===== src/rtl/mem_ctrl.sv =====
// mem_ctrl: initiator-side access controller for a single-port synchronous
// 64x16 memory. Takes one read or write request at a time from the core over
// a valid/ready handshake. It drives the memory we/addr/data pins, waits out
// the memory read latency, and returns a one-cycle response pulse.
//
// Optional feature: define MEM_CTRL_READBACK_EN to add a VERIFY state. In that
// mode every write is read back and compared against the written data, and a
// mismatch is reported on rsp_err. When the macro is undefined, rsp_err is
// tied to 0.
//
// Ports:
//   clk, rst_n              clock (rising edge), asynchronous active-low reset
//   req_valid / req_ready   request handshake; accepted when both are high at an edge
//   req_we, req_addr,       request: 1 = write / 0 = read, word address,
//   req_wdata               write data
//   rsp_valid               one-cycle completion pulse
//   rsp_rdata               read data; updated only on read completion
//   rsp_err                 readback mismatch flag, valid with rsp_valid
//   mem_we, mem_addr,       memory write enable, address, write data
//   mem_data
//   mem_out                 memory read data, RD_LAT cycles after the address is presented
module mem_ctrl #(
  parameter int ADDR_W = 6,
  parameter int DATA_W = 16,
  parameter int RD_LAT = 1
) (
  input  logic              clk,
  input  logic              rst_n,
  input  logic              req_valid,
  output logic              req_ready,
  input  logic              req_we,
  input  logic [ADDR_W-1:0] req_addr,
  input  logic [DATA_W-1:0] req_wdata,
  output logic              rsp_valid,
  output logic [DATA_W-1:0] rsp_rdata,
  output logic              rsp_err,
  output logic              mem_we,
  output logic [ADDR_W-1:0] mem_addr,
  output logic [DATA_W-1:0] mem_data,
  input  logic [DATA_W-1:0] mem_out
);

  if (RD_LAT < 1 || RD_LAT > 4) begin : g_bad_lat
    $error("mem_ctrl: RD_LAT must be in 1..4");
  end

  typedef enum logic [2:0] {
    IDLE   = 3'd0,
    WRITE  = 3'd1,
    READ   = 3'd2,
`ifdef MEM_CTRL_READBACK_EN
    VERIFY = 3'd3,
`endif
    DONE   = 3'd4
  } state_t;

  // Count value on whose closing edge the memory data is valid.
  localparam logic [2:0] LAT_LAST = 3'(RD_LAT - 1);

  state_t              state_q;
  logic [2:0]          lat_cnt_q;
  logic                req_ready_q;
  logic                rsp_valid_q;
  logic [DATA_W-1:0]   rsp_rdata_q;
  logic                mem_we_q;
  logic [ADDR_W-1:0]   mem_addr_q;
  logic [DATA_W-1:0]   mem_data_q;
`ifdef MEM_CTRL_READBACK_EN
  logic                rsp_err_q;
`endif

  always_ff @(posedge clk or negedge rst_n) begin
    if (!rst_n) begin
      state_q     <= IDLE;
      lat_cnt_q   <= '0;
      req_ready_q <= 1'b0;
      rsp_valid_q <= 1'b0;
      rsp_rdata_q <= '0;
      mem_we_q    <= 1'b0;
      mem_addr_q  <= '0;
      mem_data_q  <= '0;
`ifdef MEM_CTRL_READBACK_EN
      rsp_err_q   <= 1'b0;
`endif
    end else begin
      // rsp_valid is a single-cycle pulse; only the completing states raise it.
      rsp_valid_q <= 1'b0;
      case (state_q)
        IDLE: begin
          // req_ready comes up one cycle after reset release, then stays up in IDLE.
          req_ready_q <= 1'b1;
          if (req_valid && req_ready_q) begin
            req_ready_q <= 1'b0;
            mem_we_q    <= req_we;
            mem_addr_q  <= req_addr;
            mem_data_q  <= req_wdata;
            lat_cnt_q   <= '0;
            state_q     <= req_we ? WRITE : READ;
          end
        end
        WRITE: begin
          // The memory commits at this closing edge; the enable is for one cycle only.
          mem_we_q <= 1'b0;
`ifdef MEM_CTRL_READBACK_EN
          lat_cnt_q <= '0;
          state_q   <= VERIFY;
`else
          rsp_valid_q <= 1'b1;
          state_q     <= DONE;
`endif
        end
        READ: begin
          if (lat_cnt_q == LAT_LAST) begin
            rsp_rdata_q <= mem_out;
            rsp_valid_q <= 1'b1;
`ifdef MEM_CTRL_READBACK_EN
            rsp_err_q   <= 1'b0;
`endif
            state_q     <= DONE;
          end else begin
            lat_cnt_q <= lat_cnt_q + 3'd1;
          end
        end
`ifdef MEM_CTRL_READBACK_EN
        VERIFY: begin
          // Readback of the address just written; rsp_rdata is deliberately untouched.
          if (lat_cnt_q == LAT_LAST) begin
            rsp_err_q   <= (mem_out != mem_data_q);
            rsp_valid_q <= 1'b1;
            state_q     <= DONE;
          end else begin
            lat_cnt_q <= lat_cnt_q + 3'd1;
          end
        end
`endif
        DONE: begin
          req_ready_q <= 1'b1;
          state_q     <= IDLE;
        end
        default: state_q <= IDLE;
      endcase
    end
  end

  assign req_ready = req_ready_q;
  assign rsp_valid = rsp_valid_q;
  assign rsp_rdata = rsp_rdata_q;
  assign mem_we    = mem_we_q;
  assign mem_addr  = mem_addr_q;
  assign mem_data  = mem_data_q;
`ifdef MEM_CTRL_READBACK_EN
  assign rsp_err   = rsp_err_q;
`else
  assign rsp_err   = 1'b0;
`endif

endmodule


===== config.mk =====
export PLATFORM = ihp-sg13g2
export DESIGN_NAME = mem_ctrl
export DESIGN_NICKNAME = d
export VERILOG_FILES = /design/src/rtl/mem_ctrl.sv
export SDC_FILE = /design/constraint.sdc
export NUM_CORES = 1
export LEC_CHECK = 0
export BUFFER_PORTS_ARGS = -buffer_cell sg13g2_buf_2
export CAP_MARGIN = 40
export CORE_ASPECT_RATIO = 0.6
export CORE_UTILIZATION = 45
export CTS_BUF_LIST = sg13g2_buf_4 sg13g2_buf_8
export CTS_CLUSTER_DIAMETER = 80
export DETAILED_ROUTE_END_ITERATION = 10
export PLACE_DENSITY = 0.84
export RECOVER_POWER = 100
export SLEW_MARGIN = 20
export SYNTH_ARGS = -nofsm -noshare
export SYNTH_HDL_FRONTEND = slang
export SYNTH_SLANG_ARGS = --single-unit

===== constraint.sdc =====
create_clock -name clk -period 0.8 [get_ports clk]
set_input_delay 0.04 -clock clk [delete_from_list [all_inputs] [get_ports clk]]
set_output_delay 0.04 -clock clk [all_outputs]
set_load 0.01 [all_outputs]

# Yosys cells after proc, flatten, opt, wreduce, memory -nomap -nowiden
# Index checks and enable logic that the tools add are counted.
classes:
  addsub: 1
  multipliers: 0
  div: 0
  order_cmp: 0
  n_eq_ne: 6
  shifts: 0
  n_mux: 13
  n_bitwise: 0
  reduce_logical: 11
op_table:
  columns: ["op", "count"]
  rows:
  - ["2-to-1 mux 3 bit", 4]
  - ["one-hot mux 3 bit (3 select lines)", 1]
  - ["AND reduction 2 bit", 4]
  - ["logical NOT 3 bit", 2]
  - ["!= test 2 bit (second input constant)", 3]
  - ["one-hot mux 1 bit (2 select lines)", 3]
  - ["one-hot mux 3 bit (2 select lines)", 1]
  - ["nonzero test 2 bit", 3]
  - ["adder 3 x 1 -> 3 bit (second input constant)", 1]
  - ["equality test 3 x 1 -> 1 bit (second input constant)", 1]
  - ["equality test 3 x 2 -> 1 bit (second input constant)", 1]
  - ["equality test 3 bit (second input constant)", 1]
  - ["2-to-1 mux 1 bit", 3]
  - ["AND reduction 3 bit", 1]
  - ["2-to-1 mux 2 bit", 1]
  - ["logical AND 1 bit", 1]
totals:
  reg_bits: 47
  latchBits: 0
  mem_bits_rw: 0
  romBits: 0
  input_bits: 42
  out_inout_bits: 42
  word_cells: 39
  memories: 0

# Logic depth before layout (Yosys ltp)
# Gate-level depths: netlist of run 1.
depth:
  ltp_word: 3
  depth_mapped: 5
  mapped_depth_nobuf: 3

# Worst setup path after synthesis of run 1
# Ideal clock, no wire load.
synth_path:
  path_type: "flip-flop to flip-flop"
  startpoint: "reg lat_cnt_q[0]"
  endpoint: "reg rsp_rdata_q[10] (netlist: rsp_rdata[10])"
  setup_time_ns: 0.118
  t_arrival_ns: 0.747
  required_ns: 0.682
  slack_ns: -0.065
  path_stages_with_launch: 6
  path_buffers: 2
  synth_period_minus_slack_ns: 0.865
  cell_sequence: "dfrbpq_1 nor3_2 nand3_1 buf_4 buf_4 mux2_1"
synth_between:
  elab_chain_cells: 2
synth_lines:
  columns: ["item", "line", "source"]
  rows:
  - ["start: declaration", "61", "logic [2:0] lat_cnt_q;"]
  - ["start signal: assignment", "121", "lat_cnt_q <= lat_cnt_q + 3'd1;"]
  - ["logical NOT 3 bit", "113", "if (lat_cnt_q == LAT_LAST) begin"]
  - ["AND reduction 2 bit (no line)", null, null]
  - ["end signal: assignment", "114", "rsp_rdata_q <= mem_out;"]
  - ["end: declaration", "64", "logic [DATA_W-1:0] rsp_rdata_q;"]
# Every way passes these cells.
# A chain may end at the register's enable or synchronous reset.

==> out/qor.txt, run 1 <==
===============================================================================================
Outcome                                                                            finished, violations left
Failing checks                                                                     setup timing
Net switching power                                                                   0.00201 W
Leakage power of the design                                                              170 nW
Number of antenna cells inserted                                                              0
Synthesized area per cell                                                             26.7 um^2
Post-synthesis sequential element count                                                      47
Area growth from synthesis to layout                                                      53.5%
Pins over their fanout limit                                                                  0
Clock input transition at the sequential cells of the worst setup and hold paths          40 ps
Leading cell type in the layout, fill and taps excluded                                   buf_2
Hpwl dp                                                                                 5.77 mm
Largest clock skew in the final design                                                  4.94 ps
Final hold slack                                                                        14.6 ps
Vertical die dimension                                                                   103 um
Clock Root Buffer                                                                         buf_4
Remaining number of nets flagged by the antenna check after routing                           0
Power density relative to cell area                                                1660 mW/mm^2
Routed wl Metal3                                                                        3.76 mm
First DRT Iteration DRCs                                                                     48
Power consumption                                                                     0.00877 W
Internal power of the cells                                                           0.00676 W
Type of the tightest min-delay check                                                  in -> reg
Worst setup EP type                                                                asynchronous set/reset pin
Number of design rule violations left after detail routing                                    0
Synthesized area                                                                   0.00344 mm^2
Buffer levels on the longest clock path                                                       2
Final-report hold violation count                                                             0
Worst max-slew margin expressed relative to the limit                                     0.898
Wl on Metal2                                                                            4.25 mm
Routed wire length                                                                      8.05 mm
Clk network pwr share                                                                     0.101
Die footprint                                                                       0.0152 mm^2
Top cell type by total area after synthesis                                            dfrbpq_1
Clock Latency Late Sink                                                                  230 ps
F_max                                                                                  1150 MHz
CTS sink cnt                                                                                 47
Standard-cell row count                                                                      17
H-tree levels                                                                                 3
I/O pin cnt                                                                                  84
Arrival time worst endpoint                                                              950 ps
Synthesized instance count                                                                  129
Placer's final routability congestion estimate                                            0.561
Setup-failing EPs final                                                                      52
Post-layout min period                                                                   867 ps
Initial core utilization                                                                  0.477
Routed vias                                                                                1526
Number of antenna violations at the first check in global routing                             0
Crit path kind                                                                      in -> async
Standard cell area after detailed placement                                        0.00447 mm^2
Area of all placed cells without fillers                                           0.00528 mm^2
Max capacitance violation total                                                               0
Total of buffers placed on input and output ports                                            82
Crit path setup slack, layout                                                          -67.4 ps
Top flip-flop cell by instance count after synthesis                                   dfrbpq_1
Sum of Metal4 wire segment lengths after detailed routing                                 33 um
Share of the yosys chip area belonging to registers                                       0.669
Number of placed instances, taps included                                                   234
Top cell type's share of synthesized area                                                 0.669
Nets@finish                                                                                 330
Synthesized netlist net count                                                               171
Die Width                                                                                148 um
Number of warnings printed during yosys synthesis                                             1
Ratio of routed vias to standard cells                                                     5.32
Total grt overflow                                                                            0
Routed wirelength normalized by instance count                                          28.0 um
Number of distinct standard cells referenced by the synthesized netlist                      21
Final max-slew violation count                                                                0
Sw Ratio                                                                                  0.230
Router iterations before antenna repair                                                       4
Global-route wire length before repair                                                  11.5 mm
Share of final-layout standard cells stronger than drive strength 1                       0.307
Most used cells in the layout excluding fill and tap cells                         buf_2, buf_1, dfrbpq_1, mux2_1, dlygate4sd3_1
Maximum number of pins on one net before global-route repair                                  9
TritonCTS Buffers                                                                             9
Global router's overall resource usage                                                   0.0691
Required time of the critical path                                                       890 ps
CTS tree                                                                                  built
Highest layer used for signal routing                                                    Metal4
Vias in the first global route                                                             1706
CORE AREA                                                                          0.00722 mm^2
Crit path max fanout                                                                          8
RSZ-0062 raised after global routing                                                       true
Transition time at the pin with the least slew margin                                    256 ps
Final Instance Count excl. Fillers                                                          287
TAP cells                                                                                     0
Worst voltage drop across the vdd grid                                                 17300 uV
Kind of start point of the critical path                                             input port
Dominant cells by area after synthesis                                             dfrbpq_1, mux2_1, o21ai_1
Sequential fraction of design power                                                       0.572
Combinational fraction of design power                                                    0.327
Period Utilization, post-route                                                             1.08
===============================================================================================
## area by class of cell
cell class                      instances  area, um^2
Sequential cell                        47        2310
Fill cell                             305        1940
Timing Repair Buffer                  155        1780
Multi-Input combinational cell         70        1030
Clock buffer                            9         131
Inverter                                4        23.6
Tie cell                                1        7.26
Clock inverter                          1        5.44
## power by group through the flow
stage / combinational, W / sequential, W / clock (W)
final: 0.00287 / 0.00502 / 0.000888
after global routing: 0.00309 / 0.00511 / 0.000975
after CTS: 0.00288 / 0.00503 / 0.000901
after detailed placement: 0.00269 / 0.00505 / 0
after global placement: 0.00262 / 0.00504 / 0
after floorplan: 0.00125 / 0.00521 / 0
## worst paths after layout
kind | from | to | slack [ps] | cells past startpoint
setup / recovery | rst_n | mem_addr[2] | -70 | 4
setup reg to reg | lat_cnt_q[0] | rsp_valid | -60 | 6
max in group clk | lat_cnt_q[0] | rsp_valid | -60 | 6
hold / removal | mem_out[7] | rsp_rdata[7] | 10 | 2
min in group asynchronous | rst_n | state_q[1] | 380 | 2
hold reg to reg | mem_data[0] | mem_data[0] | 320 | 1
## metrics by stage
| stage | TNS (ps) | util | setup WS [ps] |
|---|---|---|---|
| floorplan | -721 | - | -31.7 |
| finish | -2640 | 0.732 | -67.4 |
| global route | -6290 | 0.732 | -130 |
| detailed placement | -1990 | 0.619 | -91.0 |
| CTS | -2230 | 0.697 | -75.5 |
| global placement | -1070 | 0.619 | -42.5 |
## critical path: stages
cell	delay (ps)
dlygate4sd3_1	340
buf_1	110
buf_1	250
buf_4	210
## kinds of logic (layout without fill, tap and decap cells)
family,Yosys count,count (layout),synth area share
AND/OR/NAND/NOR,21,21,0.0607
AO/OA/AOI/OAI,11,11,0.0306
other,1,1,0.00211
buffers and inverters,11,169,0.0369
multiplexers,38,38,0.200
flip-flops,47,47,0.669
## cells in the mapped netlist, types with 2 or more instances
cell	instances
dfrbpq_1	47
mux2_1	38
o21ai_1	7
inv_1	4
nand3_1	4
buf_4	3
nand4_1	3
or2_1	3
a21oi_1	2
buf_1	2
buf_8	2
nand2_1	2
nor2_1	2
nor3_1	2
or4_1	2
## layer usage
| layer | vias to the layer above | track usage |
|---|---|---|
| Metal1 | 808 | - |
| Metal2 | 706 | 0.158 |
| Metal3 | 12 | 0.122 |
| Metal5 | - | 0 |
| Metal4 | 0 | 0 |
## flip-flops by register name (all words and copies together), names as in the netlist
signal,count
req_ready,1
rsp_valid,1
state_q,3
mem_addr,6
lat_cnt_q,3
mem_we,1
mem_data,16
rsp_rdata,16
## what timing repair did
item	in CTS	in global routing
hold buffers	20	17
setup buffers	6	1
setup endpoints to repair	40	46
endpoints found under the hold margin	20	17
gates resized for setup	6	12
pin swaps	3	8
cloned	0	0
Power figures use the tool's default switching activity.
==> inputs of run 2 (changes only) <==
--- a/config.mk
+++ b/config.mk
@@ -5,14 +5,14 @@
 export SDC_FILE = /design/constraint.sdc
 export NUM_CORES = 1
 export LEC_CHECK = 0
+export ABC_AREA = 1
 export BUFFER_PORTS_ARGS = -buffer_cell sg13g2_buf_2
-export CAP_MARGIN = 40
 export CORE_ASPECT_RATIO = 0.6
-export CORE_UTILIZATION = 45
+export CORE_UTILIZATION = 46
 export CTS_BUF_LIST = sg13g2_buf_4 sg13g2_buf_8
-export CTS_CLUSTER_DIAMETER = 80
+export CTS_CLUSTER_DIAMETER = 120
 export DETAILED_ROUTE_END_ITERATION = 10
-export PLACE_DENSITY = 0.84
+export PLACE_DENSITY = 0.85
 export RECOVER_POWER = 100
 export SLEW_MARGIN = 20
 export SYNTH_ARGS = -nofsm -noshare
==> out/qor.txt, run 2 <==
===============================================================================================
Failing checks                                                                     setup timing
Routed wire length                                                                      8.95 mm   +11%
Transition time at the pin with the least slew margin                                    256 ps   +0.123 ps
Grt Metal4 use                                                                                0   unchanged
Share of the yosys chip area belonging to registers                                       0.639   -0.0307
Routed wirelength normalized by instance count                                          23.9 um   -15%
Vias in the first global route                                                             2006   +18%
Crit path setup slack, layout                                                           -120 ps   -52.9 ps
Clock Latency Late Sink                                                                  230 ps   about the same
Global router's overall resource usage                                                   0.0809   +0.0117
Hpwl dp                                                                                 6.13 mm   +6.4%
Synthesized netlist net count                                                               256   +50%
Ratio of routed vias to standard cells                                                     5.15   -3.2%
Die Width                                                                                149 um   +0.96%
Period Utilization, post-route                                                             1.15   +0.0662
Clock Root Buffer                                                                         buf_4
Most used cells in the layout excluding fill and tap cells                         buf_1, inv_1, buf_2, dfrbpq_1, dlygate4sd3_1
CTS tree                                                                                  built
Fraction of Metal3 tracks used by global routing                                          0.121   -0.00153
Dominant cells by area after synthesis                                             dfrbpq_1, nand2_1, o21ai_1
Setup-failing EPs final                                                                      41   -21%
Synthesized area per cell                                                             16.8 um^2   -37%
CORE AREA                                                                          0.00731 mm^2   +1.3%
Number of distinct standard cells referenced by the synthesized netlist                      18   -14%
Leading cell type in the layout, fill and taps excluded                                   buf_1
Routed wl Metal3                                                                        3.72 mm   -0.98%
RSZ-0062 raised after global routing                                                       true
Buffer levels on the longest clock path                                                       2   unchanged
Clock input transition at the sequential cells of the worst setup and hold paths          50 ps   about the same
Number of design rule violations left after detail routing                                    0   unchanged
Largest clock skew in the final design                                                  6.58 ps   +1.64 ps
Final-report hold violation count                                                             0   unchanged
Placer's final routability congestion estimate                                            0.509   -9.4%
Vertical die dimension                                                                   104 um   +0.83%
F_max                                                                                  1090 MHz   -5.8%
Leakage power of the design                                                              159 nW   -6.6%
Setup slack on the worst flop-to-flop path                                              -120 ps   -60 ps
Arrival time worst endpoint                                                             1010 ps   +60 ps
Maximum number of pins on one net before global-route repair                                  9   unchanged
Top flip-flop cell by instance count after synthesis                                   dfrbpq_1
Nets@finish                                                                                 418   +27%
GR Metal2 Demand/Resource                                                                 0.213   +0.0553
Sum of Metal4 wire segment lengths after detailed routing                                242 um   +630%
Top cells by instance count after synthesis                                        nand2_1, dfrbpq_1, inv_1
Type of the tightest min-delay check                                                  in -> reg
Number of antenna cells inserted                                                              0   unchanged
Global-route wire length before repair                                                  13.8 mm   +20%
Die footprint                                                                       0.0155 mm^2   +1.8%
Crit path kind                                                                       reg -> reg
Kind of start point of the critical path                                              flip-flop
Final hold slack                                                                         176 ps   +162 ps
Layer with the highest usage after global routing                                        Metal2
First DRT Iteration DRCs                                                                    104   +120%
Power density relative to cell area                                                1600 mW/mm^2   -3.7%
Number of antenna violations at the first check in global routing                             0   unchanged
Standard-cell row count                                                                      17   unchanged
I/O pin cnt                                                                                  84   unchanged
Crit path max fanout                                                                          8   unchanged
Outcome                                                                            finished, violations left
Area growth from synthesis to layout                                                      54.6%
TAP cells                                                                                     0   unchanged
Pins over their fanout limit                                                                  0   unchanged
Remaining number of nets flagged by the antenna check after routing                           0   unchanged
Share of final-layout standard cells stronger than drive strength 1                       0.275   -0.0320
Wl on Metal2                                                                            4.99 mm   +17%
Place WS                                                                               -82.7 ps   +8.31 ps
Routed vias                                                                                1930   +26%
Initial core utilization                                                                  0.493   +0.0166
Synthesized instance count                                                                  214   +66%
Cell with the most instances after synthesis                                            nand2_1
Number of placed instances, taps included                                                   320   +37%
Worst setup EP type                                                                   flip-flop
CTS sink cnt                                                                                 47   unchanged
Required time of the critical path                                                       890 ps   about the same
Router iterations before antenna repair                                                       4   unchanged
Post-layout min period                                                                   920 ps   +52.9 ps
Top cell type's share of synthesized area                                                 0.639   -0.0307
Number of warnings printed during yosys synthesis                                             1   unchanged
Final Instance Count excl. Fillers                                                          375   +31%
Total of buffers placed on input and output ports                                            82   unchanged
Final max-slew violation count                                                                0   unchanged
Synthesized area                                                                   0.00361 mm^2   +4.8%
Total grt overflow                                                                            0   unchanged
TritonCTS Buffers                                                                             9   unchanged
Top cell type by total area after synthesis                                            dfrbpq_1
Worst max-slew margin expressed relative to the limit                                     0.898   about the same
Max capacitance violation total                                                               0   unchanged
Post-synthesis sequential element count                                                      47   unchanged
Worst voltage drop across the vdd grid                                                 31700 uV   +83%
H-tree levels                                                                                 3   unchanged
===============================================================================================
## run 2: cell count changes after synthesis, sizes merged, moves of 3 or more
cell,change
nand4,-3
mux2,-38
nand2,+53
nor2,+4
o21ai,+31
or2,-3
inv,+42
## run 2: worst paths after layout
path,to,start,cells after the start
worst max-delay path,mem_data[12],state_q[2],7
max in group asynchronous,mem_data[11],rst_n,2
min in group asynchronous,state_q[2],rst_n,2
worst min register to register,rsp_rdata[8],rsp_rdata[8],2
worst max register to register,mem_data[12],state_q[2],7
worst min-delay path,state_q[0],req_valid,6
## run 2: cell type report
cell class              count  area, um^2
inverters                  46         254
clock buffers               9         131
flip-flops and latches     47        2310
repair buffers            160        1860
clock inverters             1        5.44
tie cells                   1        7.26
multi-input cells         111        1000
fillers                   301        1740
## run 2: cells by family after synthesis
logic type / share of synthesized area
flip-flops: 0.639
AO/OA/AOI/OAI: 0.0956
AND/OR/NAND/NOR: 0.159
other: 0.00201
buffers and inverters: 0.105
## run 2: worst max-delay path: stages, from the launching register on
cell and delay [ps]:
dfrbpq_2 200, inv_1 70, nand2_2 60, nor2_2 130, buf_2 140, buf_8 90, nand2_2 50, o21ai_1 50
## run 2: layer usage
layer	part of all wire	vias up
Metal1	-	1011
Metal5	0	-
Metal3	0.42	44
Metal4	0.027	0
Metal2	0.56	875
## run 2: power breakdown
part	internal, W	switching [W]
registers	0.00465	0.000342
logic	0.00148	0.00152
clock network	0.000417	0.000491
total	0.00655	0.00236
## run 2: per-stage QoR
| stage | total power [W] | utilization | setup TNS [ps] | area [um^2] |
|---|---|---|---|---|
| 2_1_floorplan | 0.00620 | - | 0 | 3610 |
| 3_3_place_gp | 0.00742 | 0.621 | -506 | 4540 |
| 3_5_place_dp | 0.00755 | 0.621 | -1890 | 4540 |
| 4_1_cts | 0.00891 | 0.758 | -1630 | 5540 |
| 5_1_grt | 0.00941 | 0.762 | -6010 | 5570 |
| 6_report | 0.00891 | 0.762 | -3070 | 5570 |
## run 2: repair_timing
action | 4_1_cts | 5_1_grt
pin swaps | 5 | 5
gates resized for setup | 39 | 13
hold buffers | 38 | 1
endpoints found under the hold margin | 38 | 1
endpoints found under the setup margin | 43 | 46
setup buffers | 6 | 5
